[src/rtl/multicycle_main_fsm.sv]
// Main control FSM of the multi-cycle RV32I core: sequences fetch/decode/execute/writeback
// over a shared ALU and memory port, with a memory-ready stall and a sticky illegal-op trap.
module multicycle_main_fsm #(
  parameter logic [3:0] RESET_STATE = 4'd0
) (
  input  logic       clk,
  input  logic       reset,
  input  logic [6:0] op,
  input  logic       Zero,
  input  logic       mem_ready,
  output logic       PCWrite,
  output logic       AdrSrc,
  output logic       MemWrite,
  output logic       IRWrite,
  output logic [1:0] ResultSrc,
  output logic [1:0] ALUSrcA,
  output logic [1:0] ALUSrcB,
  output logic [1:0] ALUOp,
  output logic       RegWrite,
  output logic       halt,
  output logic       retire,
  output logic [3:0] state_dbg
);

  typedef enum logic [3:0] {
    S_FETCH    = 4'd0,
    S_DECODE   = 4'd1,
    S_MEMADR   = 4'd2,
    S_MEMREAD  = 4'd3,
    S_MEMWB    = 4'd4,
    S_MEMWRITE = 4'd5,
    S_EXECUTER = 4'd6,
    S_EXECUTEI = 4'd7,
    S_ALUWB    = 4'd8,
    S_BEQ      = 4'd9,
    S_JAL      = 4'd10,
    S_LUI      = 4'd11,
    S_TRAP     = 4'd12
  } state_t;

  localparam logic [6:0] OP_LOAD  = 7'b0000011;
  localparam logic [6:0] OP_STORE = 7'b0100011;
  localparam logic [6:0] OP_RTYPE = 7'b0110011;
  localparam logic [6:0] OP_ITYPE = 7'b0010011;
  localparam logic [6:0] OP_BEQ   = 7'b1100011;
  localparam logic [6:0] OP_JAL   = 7'b1101111;
  localparam logic [6:0] OP_LUI   = 7'b0110111;

  state_t state_q, state_d;
  logic   pc_update, branch, mem_write, ir_write, reg_write, retire_raw;

  always_ff @(posedge clk) begin
    if (reset) state_q <= state_t'(RESET_STATE);
    else       state_q <= state_d;
  end

  always_comb begin
    state_d    = state_q;
    pc_update  = 1'b0;
    branch     = 1'b0;
    mem_write  = 1'b0;
    ir_write   = 1'b0;
    reg_write  = 1'b0;
    retire_raw = 1'b0;
    AdrSrc     = 1'b0;
    ResultSrc  = 2'b00;
    ALUSrcA    = 2'b00;
    ALUSrcB    = 2'b00;
    ALUOp      = 2'b00;
    halt       = 1'b0;
    case (state_q)
      S_FETCH: begin
        ALUSrcB   = 2'b10;
        ResultSrc = 2'b10;
        ir_write  = mem_ready;
        pc_update = mem_ready;
        if (mem_ready) state_d = S_DECODE;
      end
      S_DECODE: begin
        ALUSrcA = 2'b01;
        ALUSrcB = 2'b01;
        case (op)
          OP_LOAD, OP_STORE: state_d = S_MEMADR;
          OP_RTYPE:          state_d = S_EXECUTER;
          OP_ITYPE:          state_d = S_EXECUTEI;
          OP_BEQ:            state_d = S_BEQ;
          OP_JAL:            state_d = S_JAL;
          OP_LUI:            state_d = S_LUI;
          default:           state_d = S_TRAP;
        endcase
      end
      S_MEMADR: begin
        ALUSrcA = 2'b10;
        ALUSrcB = 2'b01;
        state_d = (op == OP_LOAD) ? S_MEMREAD : S_MEMWRITE;
      end
      S_MEMREAD: begin
        AdrSrc = 1'b1;
        if (mem_ready) state_d = S_MEMWB;
      end
      S_MEMWB: begin
        ResultSrc  = 2'b01;
        reg_write  = 1'b1;
        retire_raw = 1'b1;
        state_d    = S_FETCH;
      end
      S_MEMWRITE: begin
        // strobe held for the whole access; the instruction retires on the ready cycle
        AdrSrc     = 1'b1;
        mem_write  = 1'b1;
        retire_raw = mem_ready;
        if (mem_ready) state_d = S_FETCH;
      end
      S_EXECUTER: begin
        ALUSrcA = 2'b10;
        ALUOp   = 2'b10;
        state_d = S_ALUWB;
      end
      S_EXECUTEI: begin
        ALUSrcA = 2'b10;
        ALUSrcB = 2'b01;
        ALUOp   = 2'b10;
        state_d = S_ALUWB;
      end
      S_ALUWB: begin
        reg_write  = 1'b1;
        retire_raw = 1'b1;
        state_d    = S_FETCH;
      end
      S_BEQ: begin
        ALUSrcA    = 2'b10;
        ALUOp      = 2'b01;
        branch     = 1'b1;
        retire_raw = 1'b1;
        state_d    = S_FETCH;
      end
      S_JAL: begin
        // ALU forms OldPC+4 for the link write in ALUWB
        ALUSrcA   = 2'b01;
        ALUSrcB   = 2'b10;
        pc_update = 1'b1;
        state_d   = S_ALUWB;
      end
      S_LUI: begin
        ResultSrc  = 2'b11;
        reg_write  = 1'b1;
        retire_raw = 1'b1;
        state_d    = S_FETCH;
      end
      S_TRAP: begin
        halt    = 1'b1;
        state_d = S_TRAP;
      end
      default: state_d = S_TRAP;
    endcase
  end

  assign PCWrite   = ~reset & (pc_update | (branch & Zero));
  assign IRWrite   = ~reset & ir_write;
  assign MemWrite  = ~reset & mem_write;
  assign RegWrite  = ~reset & reg_write;
  assign retire    = ~reset & retire_raw;
  assign state_dbg = state_q;

endmodule

[config.mk]
export PLATFORM = ihp-sg13g2
export DESIGN_NAME = multicycle_main_fsm
export DESIGN_NICKNAME = d
export VERILOG_FILES = /design/src/rtl/multicycle_main_fsm.sv
export SDC_FILE = /design/constraint.sdc
export NUM_CORES = 1
export LEC_CHECK = 0
export BUFFER_PORTS_ARGS = -buffer_cell sg13g2_buf_2
export CAP_MARGIN = 20
export CORE_AREA = 18 18 81 84
export DETAILED_ROUTE_END_ITERATION = 8
export DIE_AREA = 0 0 99 102
export SLEW_MARGIN = 20
export SYNTH_ARGS = -nofsm -noshare
export SYNTH_HDL_FRONTEND = slang
export SYNTH_SLANG_ARGS = --single-unit
[constraint.sdc]
create_clock -name clk -period 1.2 [get_ports clk]
set_clock_uncertainty 0.2 [all_clocks]
set_input_delay 0.12 -clock clk [delete_from_list [all_inputs] [get_ports clk]]
set_output_delay 0.12 -clock clk [all_outputs]
set_load 0.01 [all_outputs]
==> impl_metrics.sql, run 1 <==
INSERT INTO impl_metrics (metric_group, metric, value, unit) VALUES
('timing', 'fin_crit_sh', '98.1', '%'),
('layout', 'layout-drive-gt1-share', '42.5', '%'),
('detailed_routing', 'wl', '3.52', 'mm'),
('setup_path', 'critical_path.startpoint_type', 'register', ''),
('floorplan', 'tapcell.inserted', '0', ''),
('layout', 'num_antenna_cells', '0', ''),
('synth', 'synth.avg_cell_area', '11.0', 'sq um'),
('place', 'io_buffers', '29', ''),
('setup_path', 'critical-path-top-delay-family', 'simple AND/OR/NAND/NOR gates', ''),
('cts', 'cts_hold_buffers', '0', ''),
('cts', 'cts_made_buffers', '3', ''),
('job', 'cap_violations', '0', ''),
('layout', 'largest_reg_flops', '4', ''),
('min_path', 'worst_hold_startpoint', 'op[2]', ''),
('layout', 'instances_no_fill', '160', ''),
('power', 'total_leakage_power', '148', 'nW'),
('synth', 'synth.yosys.seq_area_share', '16.0', '%'),
('floorplan', 'floorplan.die_area', '0.0101', 'sq mm'),
('timing', 'fanout_violations', '0', ''),
('global_routing', 'grt_pass1_wl', '5.32', 'mm'),
('cts', 'clock-sinks', '4', ''),
('power', 'totalPowerFinal', '0.999', 'mW'),
('floorplan', 'chipHeight', '102', 'microns'),
('cts', 'clkTransAtPathRegs', '0.03', 'ns'),
('setup_path', 'worst_ep_arrival_time', '0.99', 'ns'),
('cts', 'clk-insertion-delay-late', '0.14', 'ns'),
('synth', 'netlist_area', '0.00123', 'sq mm'),
('global_routing', 'gr-usage-all-layers', '4.69', '%'),
('global_routing', 'most_used_routing_layer_in_global_routing', 'Metal2', ''),
('global_routing', 'grt_util_metal3', '6.28', '%'),
('global_routing', 'globalRoute.totalOverflow', '0', ''),
('timing', 'timing.max_slew.rel_slack', '92.1', '%'),
('floorplan', 'std_cell_rows', '17', ''),
('detailed_routing', 'route.antenna.remaining_nets', '0', ''),
('setup_path', 'r2r_start', 'state_dbg[0]', ''),
('place', 'dpl_cell_area', '0.00151', 'sq mm'),
('floorplan', 'initial_core_utilization', '30.6', '%'),
('timing', 'grt_setup_unrepaired', 'true', ''),
('cts', 'cts-root-buf', 'buf_2', ''),
('power', 'pwr_density_cell', '564', 'mW/mm^2'),
('cts', 'h-tree-depth', '1', ''),
('min_path', 'worst_min_path_class', 'in2reg', ''),
('synth', 'yosys.cell_types.count', '29', ''),
('power', 'worst_ir_drop_vdd', '3270', 'uV'),
('cts', 'cts_max_path_buffers', '2', ''),
('place', 'place_inst', '150', ''),
('setup_path', 'path_cells', 'nor2b_2 > buf_1 > nand2_1 > buf_1 > nor2_1 > a21oi_1 > a21oi_1', ''),
('floorplan', 'die_width', '99', 'microns'),
('setup_path', 'crit_path_max_incr_delay', '0.23', 'ns'),
('setup_path', 'path_class', 'reg2reg', ''),
('global_routing', 'global_route_metal4_utilization', '0', '%'),
('timing', 'hold_violations', '0', ''),
('floorplan', 'fp.coreArea', '0.00401', 'sq mm'),
('floorplan', 'io_pins', '30', ''),
('timing', 'setup_viol_count_final', '0', ''),
('setup_path', 'cp_data_required_time', '1.01', 'ns'),
('synth', 'synthCells', '112', ''),
('status', 'result_of_the_run', 'complete, no violations', ''),
('global_routing', 'grt_start_max_net_pins', '9', ''),
('min_path', 'hold-path-cell-count', '4', ''),
('synth', 'synth-seq-cells', '4', ''),
('place', 'detailed_place_hpwl', '2.72', 'mm'),
('global_routing', 'grtUsagemetal2', '13.2', '%'),
('synth', 'synth-warning-count', '1', ''),
('setup_path', 'reg2reg_to', 'state_dbg[1]', ''),
('setup_path', 'endpoint_kind', 'register', ''),
('global_routing', 'initial_antenna_violation_count', '0', ''),
('global_routing', 'first_global_vias', '886', ''),
('detailed_routing', 'number_of_vias_per_cell_after_detailed_routing', '5.93', ''),
('setup_path', 'critical_path.n_buffers_inverters', '2', ''),
('timing', 'fmax', '0.849', 'GHz');
[tightest hold or removal path, stage by stage]
cell	delay, ns
buf_2	0.08
nor4_2	0.07
nand4_1	0.05
a21oi_1	0.06
[cells in the final DEF (no fill, tap or decap), types with 3 or more instances in the layout]
| master | synthesis | layout |
|---|---|---|
| a21o_1 | 4 | 4 |
| a21oi_1 | 9 | 6 |
| a21oi_2 | 0 | 3 |
| a221oi_1 | 3 | 3 |
| a22oi_1 | 5 | 5 |
| buf_1 | 4 | 12 |
| buf_2 | 1 | 35 |
| buf_8 | 2 | 4 |
| dfrbpq_2 | 0 | 4 |
| inv_1 | 8 | 5 |
| inv_2 | 0 | 3 |
| nand2_1 | 10 | 9 |
| nand3_1 | 5 | 5 |
| nor2_1 | 16 | 10 |
| nor2_2 | 0 | 6 |
| nor2b_1 | 4 | 3 |
| nor3_1 | 6 | 4 |
| nor3_2 | 2 | 4 |
| nor4_2 | 1 | 3 |
| o21ai_1 | 8 | 8 |
| or2_1 | 4 | 3 |
| tiehi | 1 | 4 |
[through the flow]
step / setup WS (ns) / setup TNS [ns] / hold WS [ns]
final: 0.0224 / 0 / 0.0783
after global routing: -0.0489 / -0.225 / 0.102
after CTS: 0.000503 / 0 / 0.0725
after detailed placement: 0.0384 / 0 / 0.218
after global placement: 0.0514 / 0 / 0.209
after floorplan: 0.0420 / 0 / 0.0748
[worst max path at each step]
stage / from / end / slack, ns / depth (start not counted)
after global placement: state_dbg[0] / state_dbg[3] / 0.05 / 5
after global routing: state_dbg[0] / state_dbg[1] / -0.05 / 7
final: state_dbg[0] / state_dbg[1] / 0.02 / 7
after CTS: state_dbg[2] / PCWrite / 0.0005 / 4
after detailed placement: state_dbg[0] / state_dbg[3] / 0.04 / 5
after floorplan: state_dbg[3] / PCWrite / 0.04 / 5
[power breakdown]
group          switching, mW  internal (mW)
registers             0.0332          0.224
clock network         0.0316         0.0487
logic                  0.345          0.317
[synth_stat cells]
master | number | area share (%)
a21o_1 | 4 | 4.1
a21oi_1 | 9 | 6.7
a221oi_1 | 3 | 3.6
a22oi_1 | 5 | 4.4
and2_1 | 2 | 1.5
and3_1 | 1 | 1.0
buf_1 | 4 | 2.4
buf_2 | 1 | 0.74
buf_4 | 1 | 1.2
buf_8 | 2 | 3.8
dfrbpq_1 | 4 | 16
inv_1 | 8 | 3.6
mux2_1 | 1 | 1.5
nand2_1 | 10 | 5.9
nand2b_1 | 2 | 1.5
nand3_1 | 5 | 3.7
nand3b_1 | 1 | 1.0
nand4_1 | 1 | 0.89
nor2_1 | 16 | 9.5
nor2b_1 | 4 | 3.0
nor2b_2 | 1 | 1.0
nor3_1 | 6 | 4.4
nor3_2 | 2 | 2.7
nor4_1 | 4 | 3.6
nor4_2 | 1 | 1.8
o21ai_1 | 8 | 5.9
or2_1 | 4 | 3.0
tiehi | 1 | 0.59
xnor2_1 | 1 | 1.2
[final cells by class]
type | count | area, sq um | share of cell area, %
Clock buffer | 3 | 27.2 | 1.54
Inverter | 8 | 49.0 | 2.76
Multi-Input combinational cell | 91 | 963 | 54.4
Sequential cell | 4 | 203 | 11.5
Tie cell | 4 | 29.0 | 1.64
Timing Repair Buffer | 50 | 501 | 28.2
[cells by family (layout without fill, tap and decap cells)]
family          after synthesis  after routing  share of synthesized area, %
xor+xnor                      1              1                          1.18
flops                         4              4                          16.0
compound gates               29             29                          24.7
other cells                   1              4                         0.592
mux                           1              1                          1.48
buf+inv                      16             61                          11.7
simple gates                 60             60                          44.4
[per-layer routing]
metal,wire (microns),vias up
Metal2,2020,425
Metal5,0,-
Metal3,1350,36
Metal1,-,487
Metal4,158,0
[repair_timing]
action	CTS	global route
gates resized for setup	17	24
setup endpoints to repair	11	11
setup buffers	0	7
pin swaps	0	6
Power figures use the tool's default switching activity.
==> run 2: changes to the inputs <==
--- a/config.mk
+++ b/config.mk
@@ -10,6 +10,7 @@
 export CORE_AREA = 18 18 81 84
 export DETAILED_ROUTE_END_ITERATION = 8
 export DIE_AREA = 0 0 99 102
+export PLACE_DENSITY = 0.49
 export SLEW_MARGIN = 20
 export SYNTH_ARGS = -nofsm -noshare
 export SYNTH_HDL_FRONTEND = slang
==> run 2 against run 1 <==
Effect of this change: the run now ends with setup timing unresolved; non-clock buffer count rose by 6; setup slack got worse by 0.024 ns; via count down 1.2%; critical endpoint is now PCWrite.
==> impl_metrics.sql, run 2 (synthesis results as in run 1) <==
INSERT INTO impl_metrics (metric_group, metric, value, unit) VALUES
('setup_path', 'worst_ep_arrival_time', '0.88', 'ns'),
('cts', 'cts_made_buffers', '3', ''),
('power', 'total_leakage_power', '142', 'nW'),
('place', 'detailed_place_hpwl', '2.79', 'mm'),
('timing', 'final_max_slew_viol_count', '0', ''),
('cts', 'cts_hold_buffers', '0', ''),
('cts', 'clk-insertion-delay-late', '0.13', 'ns'),
('setup_path', 'crit_path_max_incr_delay', '0.23', 'ns'),
('cts', 'clkTransAtPathRegs', '0.03', 'ns'),
('detailed_routing', 'number_of_vias_per_cell_after_detailed_routing', '5.64', ''),
('global_routing', 'gr-usage-all-layers', '4.64', '%'),
('floorplan', 'initial_core_utilization', '30.6', '%'),
('layout', 'layout-drive-gt1-share', '41.0', '%'),
('cts', 'clock-sinks', '4', ''),
('timing', 'slew_worst_pin', '0.237', 'ns'),
('timing', 'fin_ws', '-0.00108', 'ns'),
('floorplan', 'chipHeight', '102', 'microns'),
('layout', 'mostFrequentLayoutCell', 'buf_2', ''),
('cts', 'cts-root-buf', 'buf_2', ''),
('layout', 'layout.cells.most_common_list', 'buf_2, buf_1, nor2_1', ''),
('setup_path', 'critical_path_peak_fanout', '6', ''),
('timing', 'fmax', '0.833', 'GHz'),
('floorplan', 'fp.coreArea', '0.00401', 'sq mm'),
('place', 'dpl_cell_area', '0.00153', 'sq mm'),
('cts', 'cts_max_path_buffers', '2', ''),
('layout', 'instances_no_fill', '166', ''),
('detailed_routing', 'post-route-drc-count', '0', ''),
('floorplan', 'io_pins', '30', ''),
('layout', 'layout-area-overhead-vs-synth', '51.5', '%'),
('timing', 'hold_violations', '0', ''),
('detailed_routing', 'wl', '3.53', 'mm'),
('timing', 'timing.final.crit_period', '1.20', 'ns'),
('setup_path', 'endpoint_kind', 'output pin', ''),
('setup_path', 'critical_path.n_buffers_inverters', '3', ''),
('detailed_routing', 'route.antenna.remaining_nets', '0', ''),
('floorplan', 'std_cell_rows', '17', ''),
('place', 'io_buffers', '29', ''),
('layout', 'n_fill_cell', '275', ''),
('setup_path', 'critPathSlowestCell', 'dfrbpq_2', ''),
('min_path', 'worst_min_path_class', 'in2reg', ''),
('setup_path', 'timing.critical_path.mode_cell', 'buf_2', ''),
('layout', 'num_antenna_cells', '0', ''),
('global_routing', 'grt_pass1_wl', '5.36', 'mm'),
('global_routing', 'first_global_vias', '885', ''),
('timing', 'setup_viol_count_final', '1', ''),
('detailed_routing', 'vias', '937', ''),
('setup_path', 'path_cells', 'inv_2 > buf_2 > nor2_2 > a21oi_1 > nor3_2 > or2_1 > buf_2', ''),
('setup_path', 'path_class', 'reg2out', ''),
('detailed_routing', 'firstDrtPassIters', '4', ''),
('floorplan', 'die_width', '99', 'microns'),
('setup_path', 'critical_path.startpoint_type', 'register', ''),
('timing', 'fin_crit_sh', '100', '%'),
('timing', 'timing.hold.ws', '0.0676', 'ns'),
('setup_path', 'critical-path-top-delay-family', 'simple AND/OR/NAND/NOR gates', ''),
('layout', 'final_cell_area', '0.00186', 'sq mm'),
('global_routing', 'grt_start_max_net_pins', '8', ''),
('place', 'routability_congestion_estimate', '0.494', ''),
('global_routing', 'initial_antenna_violation_count', '0', ''),
('status', 'violations', 'setup timing', ''),
('job', 'cap_violations', '0', ''),
('timing', 'timing.max_slew.rel_slack', '90.5', '%'),
('setup_path', 'cp_data_required_time', '0.88', 'ns'),
('timing', 'grt_setup_unrepaired', 'true', ''),
('status', 'result_of_the_run', 'complete, but fails checks', ''),
('place', 'place_inst', '152', ''),
('global_routing', 'globalRoute.totalOverflow', '0', ''),
('detailed_routing', 'drt_iter0_drc', '86', ''),
('cts', 'tritoncts', 'built', ''),
('layout', 'largest_reg_flops', '4', ''),
('timing', 'fanout_violations', '0', ''),
('floorplan', 'floorplan.die_area', '0.0101', 'sq mm'),
('floorplan', 'tapcell.inserted', '0', ''),
('power', 'pwr_density_cell', '565', 'mW/mm^2'),
('layout', 'final_net_count', '179', ''),
('cts', 'h-tree-depth', '1', ''),
('detailed_routing', 'wl_per_cell', '21.3', 'microns'),
('power', 'worst_ir_drop_vdd', '2280', 'uV');
run 2: changes by cell type in the layout (fill, tap and decap cells not counted), moves of 3 or more:
cell and change:
a21oi_1 +3, a21oi_2 -3, buf_1 +3, buf_8 +3
run 2: final cells by class:
| class | count | area, sq um | share of cell area (%) |
|---|---|---|---|
| clock buffer | 3 | 27.2 | 1.46 |
| timing repair buffer | 56 | 588 | 31.6 |
| inverter | 8 | 52.6 | 2.83 |
| sequential | 4 | 203 | 10.9 |
| tie | 4 | 29.0 | 1.56 |
| multi-input combinational | 91 | 958 | 51.6 |
run 2: worst reg2reg max path, delay by kind of cell, from the launching register on:
kind | cells | stage delay, ns
simple gates | 3 | 0.35
flops | 1 | 0.21
compound gates | 2 | 0.19
buf+inv | 1 | 0.10
run 2: through the flow:
step	TNS (ns)	power, mW	utilization (%)	setup slack, ns
floorplan	0	0.611	-	0.0420
global placement	-0.0188	0.786	38.2	-0.0187
detailed placement	0	0.781	38.2	0.0172
CTS	0	0.939	41.8	0.00576
global route	-0.267	1.13	46.3	-0.0866
finish	-0.00108	1.05	46.3	-0.00108
run 2: repair_timing:
action                                  4_1_cts  5_1_grt
setup buffers                                 1       10
resized for setup                            22       18
endpoints found under the setup margin       11       11
pin swaps                                     0        8
run 2: routing by layer:
layer / up-vias / track usage (%) / wire, microns / share of wire (%)
Metal1: 502 / - / - / -
Metal2: 414 / 12.8 / 2080 / 59
Metal3: 21 / 6.43 / 1370 / 39
Metal4: 0 / 0 / 90 / 2.5
Metal5: - / 0 / 0 / 0
run 2: path summary, 6_finish.rpt:
path	startpoint	endpoint	slack, ns	cells after the start
setup reg to reg	state_dbg[2]	state_dbg[2]	-0.001	6
hold reg to reg	state_dbg[3]	state_dbg[0]	0.20	2
setup / recovery	state_dbg[1]	PCWrite	-0.001	7
hold / removal	op[3]	state_dbg[0]	0.07	4
run 2: report_power, final:
part / internal (mW) / switching [mW]
logic: 0.370 / 0.347
clock network: 0.0486 / 0.0290
registers: 0.224 / 0.0314
==> run 3: changes to the inputs <==
--- a/config.mk
+++ b/config.mk
@@ -11,6 +11,7 @@
 export DETAILED_ROUTE_END_ITERATION = 8
 export DIE_AREA = 0 0 99 102
 export PLACE_DENSITY = 0.49
+export SKIP_LAST_GASP = 1
 export SLEW_MARGIN = 20
 export SYNTH_ARGS = -nofsm -noshare
 export SYNTH_HDL_FRONTEND = slang
==> run 3 against run 2 <==
Effect of this change: the run still ends with setup timing unresolved; highest routed layer unchanged; worst hold slack gained 0.0025 ns; sequential power about the same; critical path type unchanged; critical endpoint unchanged; clock power about the same; sequential cell count unchanged; first-iteration DRC count is 12% lower; global-route usage is essentially flat.
==> impl_metrics.sql, run 3 (synthesis results as in run 1) <==
INSERT INTO impl_metrics (metric_group, metric, value, unit) VALUES
('status', 'result_of_the_run', 'complete, but fails checks', ''),
('status', 'violations', 'setup timing', ''),
('timing', 'final_max_slew_viol_count', '0', ''),
('setup_path', 'critPathSlowestCell', 'dfrbpq_2', ''),
('global_routing', 'grt_pass1_wl', '5.33', 'mm'),
('detailed_routing', 'wl', '3.50', 'mm'),
('setup_path', 'worst_ep_arrival_time', '0.88', 'ns'),
('layout', 'largest_reg_flops', '4', ''),
('timing', 'setup_viol_count_final', '1', ''),
('floorplan', 'chipHeight', '102', 'microns'),
('cts', 'clkTransAtPathRegs', '0.03', 'ns'),
('power', 'power.switching', '0.403', 'mW'),
('floorplan', 'initial_core_utilization', '30.6', '%'),
('layout', 'fin_util', '45.8', '%'),
('timing', 'fin_crit_sh', '100', '%'),
('power', 'combinationalPowerShare', '68.0', '%'),
('global_routing', 'gr-usage-all-layers', '4.63', '%'),
('floorplan', 'floorplan.die_area', '0.0101', 'sq mm'),
('floorplan', 'tapcell.inserted', '0', ''),
('power', 'pwr_density_cell', '567', 'mW/mm^2'),
('layout', 'n_fill_cell', '274', ''),
('layout', 'layout.cells.most_common_list', 'buf_2, buf_1, nor2_1', ''),
('cts', 'clock-sinks', '4', ''),
('cts', 'h-tree-depth', '1', ''),
('power', 'cellInternalPower', '0.638', 'mW'),
('place', 'routability_congestion_estimate', '0.494', ''),
('layout', 'mostFrequentLayoutCell', 'buf_2', ''),
('job', 'cap_violations', '0', ''),
('timing', 'slew_worst_pin', '0.212', 'ns'),
('global_routing', 'initial_antenna_violation_count', '0', ''),
('setup_path', 'cp_data_required_time', '0.88', 'ns'),
('min_path', 'worst_min_path_class', 'in2reg', ''),
('setup_path', 'endpoint_kind', 'output pin', ''),
('setup_path', 'crit_path_max_incr_delay', '0.21', 'ns'),
('detailed_routing', 'vias', '938', ''),
('detailed_routing', 'post-route-drc-count', '0', ''),
('global_routing', 'grt_start_max_net_pins', '8', ''),
('layout', 'layout-area-overhead-vs-synth', '49.7', '%'),
('power', 'clkPwrFrac', '7.5', '%'),
('cts', 'cts_max_path_buffers', '2', ''),
('detailed_routing', 'number_of_vias_per_cell_after_detailed_routing', '5.68', ''),
('cts', 'clk-insertion-delay-late', '0.13', 'ns'),
('place', 'detailed_place_hpwl', '2.79', 'mm'),
('setup_path', 'path_class', 'reg2out', ''),
('cts', 'cts_made_buffers', '3', ''),
('floorplan', 'std_cell_rows', '17', ''),
('detailed_routing', 'firstDrtPassIters', '4', ''),
('layout', 'seqCellArea', '203', 'sq um'),
('detailed_routing', 'wl_per_cell', '21.2', 'microns'),
('power', 'power_switching_share', '38.7', '%'),
('timing', 'hold_violations', '0', ''),
('power', 'total_leakage_power', '143', 'nW'),
('cts', 'cts-root-buf', 'buf_2', ''),
('timing', 'fin_ws', '-0.00290', 'ns'),
('layout', 'num_antenna_cells', '0', ''),
('timing', 'timing.final.crit_period', '1.20', 'ns'),
('floorplan', 'io_pins', '30', ''),
('detailed_routing', 'route.antenna.remaining_nets', '0', ''),
('setup_path', 'critical_path_peak_fanout', '6', ''),
('timing', 'timing.max_slew.rel_slack', '91.5', '%'),
('power', 'worst_ir_drop_vdd', '2030', 'uV'),
('layout', 'multi_input_area', '947', 'sq um'),
('place', 'place_inst', '152', ''),
('cts', 'tritoncts', 'built', ''),
('timing', 'fanout_violations', '0', ''),
('layout', 'final_net_count', '178', ''),
('setup_path', 'critical_path.startpoint_type', 'register', ''),
('timing', 'fmax', '0.831', 'GHz'),
('global_routing', 'globalRoute.totalOverflow', '0', ''),
('floorplan', 'fp.coreArea', '0.00401', 'sq mm'),
('layout', 'layout-drive-gt1-share', '40.6', '%'),
('floorplan', 'die_width', '99', 'microns'),
('place', 'io_buffers', '29', ''),
('power', 'seq_power_share', '24.5', '%'),
('setup_path', 'path_cells', 'buf_8 > nor2b_2 > a21oi_1 > nor3_2 > or2_1 > buf_2', ''),
('detailed_routing', 'drt_iter0_drc', '76', ''),
('timing', 'grt_setup_unrepaired', 'true', ''),
('layout', 'instances_no_fill', '165', ''),
('global_routing', 'first_global_vias', '876', '');
==> run 3: area by class of cell <==
cell class                 instances  area share (%)
inverter                           8            2.67
multi-input combinational         91            51.6
clock buffer                       3            1.48
sequential                         4            11.1
timing repair buffer              55            31.6
tie                                4            1.58
==> run 3: through the flow <==
step / hold slack, ns / power, mW / area [sq um] / TNS, ns / setup slack, ns
floorplan: 0.0748 / 0.611 / 1250 / 0 / 0.0420
global placement: 0.196 / 0.786 / 1530 / -0.0188 / -0.0187
detailed placement: 0.202 / 0.781 / 1530 / 0 / 0.0172
CTS: 0.0641 / 0.937 / 1660 / -0.0117 / -0.0117
global route: 0.0879 / 1.12 / 1840 / -0.268 / -0.0759
finish: 0.0701 / 1.04 / 1840 / -0.00290 / -0.00290
==> run 3: worst max-delay path: cells and delay by family, from the launching register on <==
family / cells / cell delay, ns
DFF: 1 / 0.21
buffers and inverters: 2 / 0.17
and+or+nand+nor: 3 / 0.26
AOI/OAI and AO/OA: 1 / 0.11
==> run 3: worst paths after layout <==
kind	from	end	slack [ns]	cells after the start
min	op[3]	state_dbg[0]	0.07	4
max reg2reg	state_dbg[2]	state_dbg[2]	0.03	6
min reg2reg	state_dbg[3]	state_dbg[0]	0.20	2
max	state_dbg[1]	PCWrite	-0.003	6
==> run 3: layer usage <==
metal / vias to the layer above / global-route usage, % / wire length, microns / part of all wire, %
Metal1: 498 / - / - / -
Metal2: 412 / 12.7 / 1980 / 57
Metal3: 28 / 6.43 / 1380 / 40
Metal4: 0 / 0 / 134 / 3.8
Metal5: - / 0 / 0 / 0
==> run 3: power by group through the flow <==
stage / Combinational (mW) / Sequential [mW] / Clock, mW
final: 0.708 / 0.255 / 0.0779
after global routing: 0.777 / 0.261 / 0.0854
after CTS: 0.609 / 0.248 / 0.0799
after detailed placement: 0.542 / 0.239 / 0
after global placement: 0.546 / 0.240 / 0
after floorplan: 0.371 / 0.240 / 0
==> run 3: what timing repair did <==
action | CTS | global route
gates resized for setup | 19 | 19
setup endpoints to repair | 11 | 12
hold buffers | 0 | 0
pin swaps | 0 | 8
setup buffers | 1 | 9
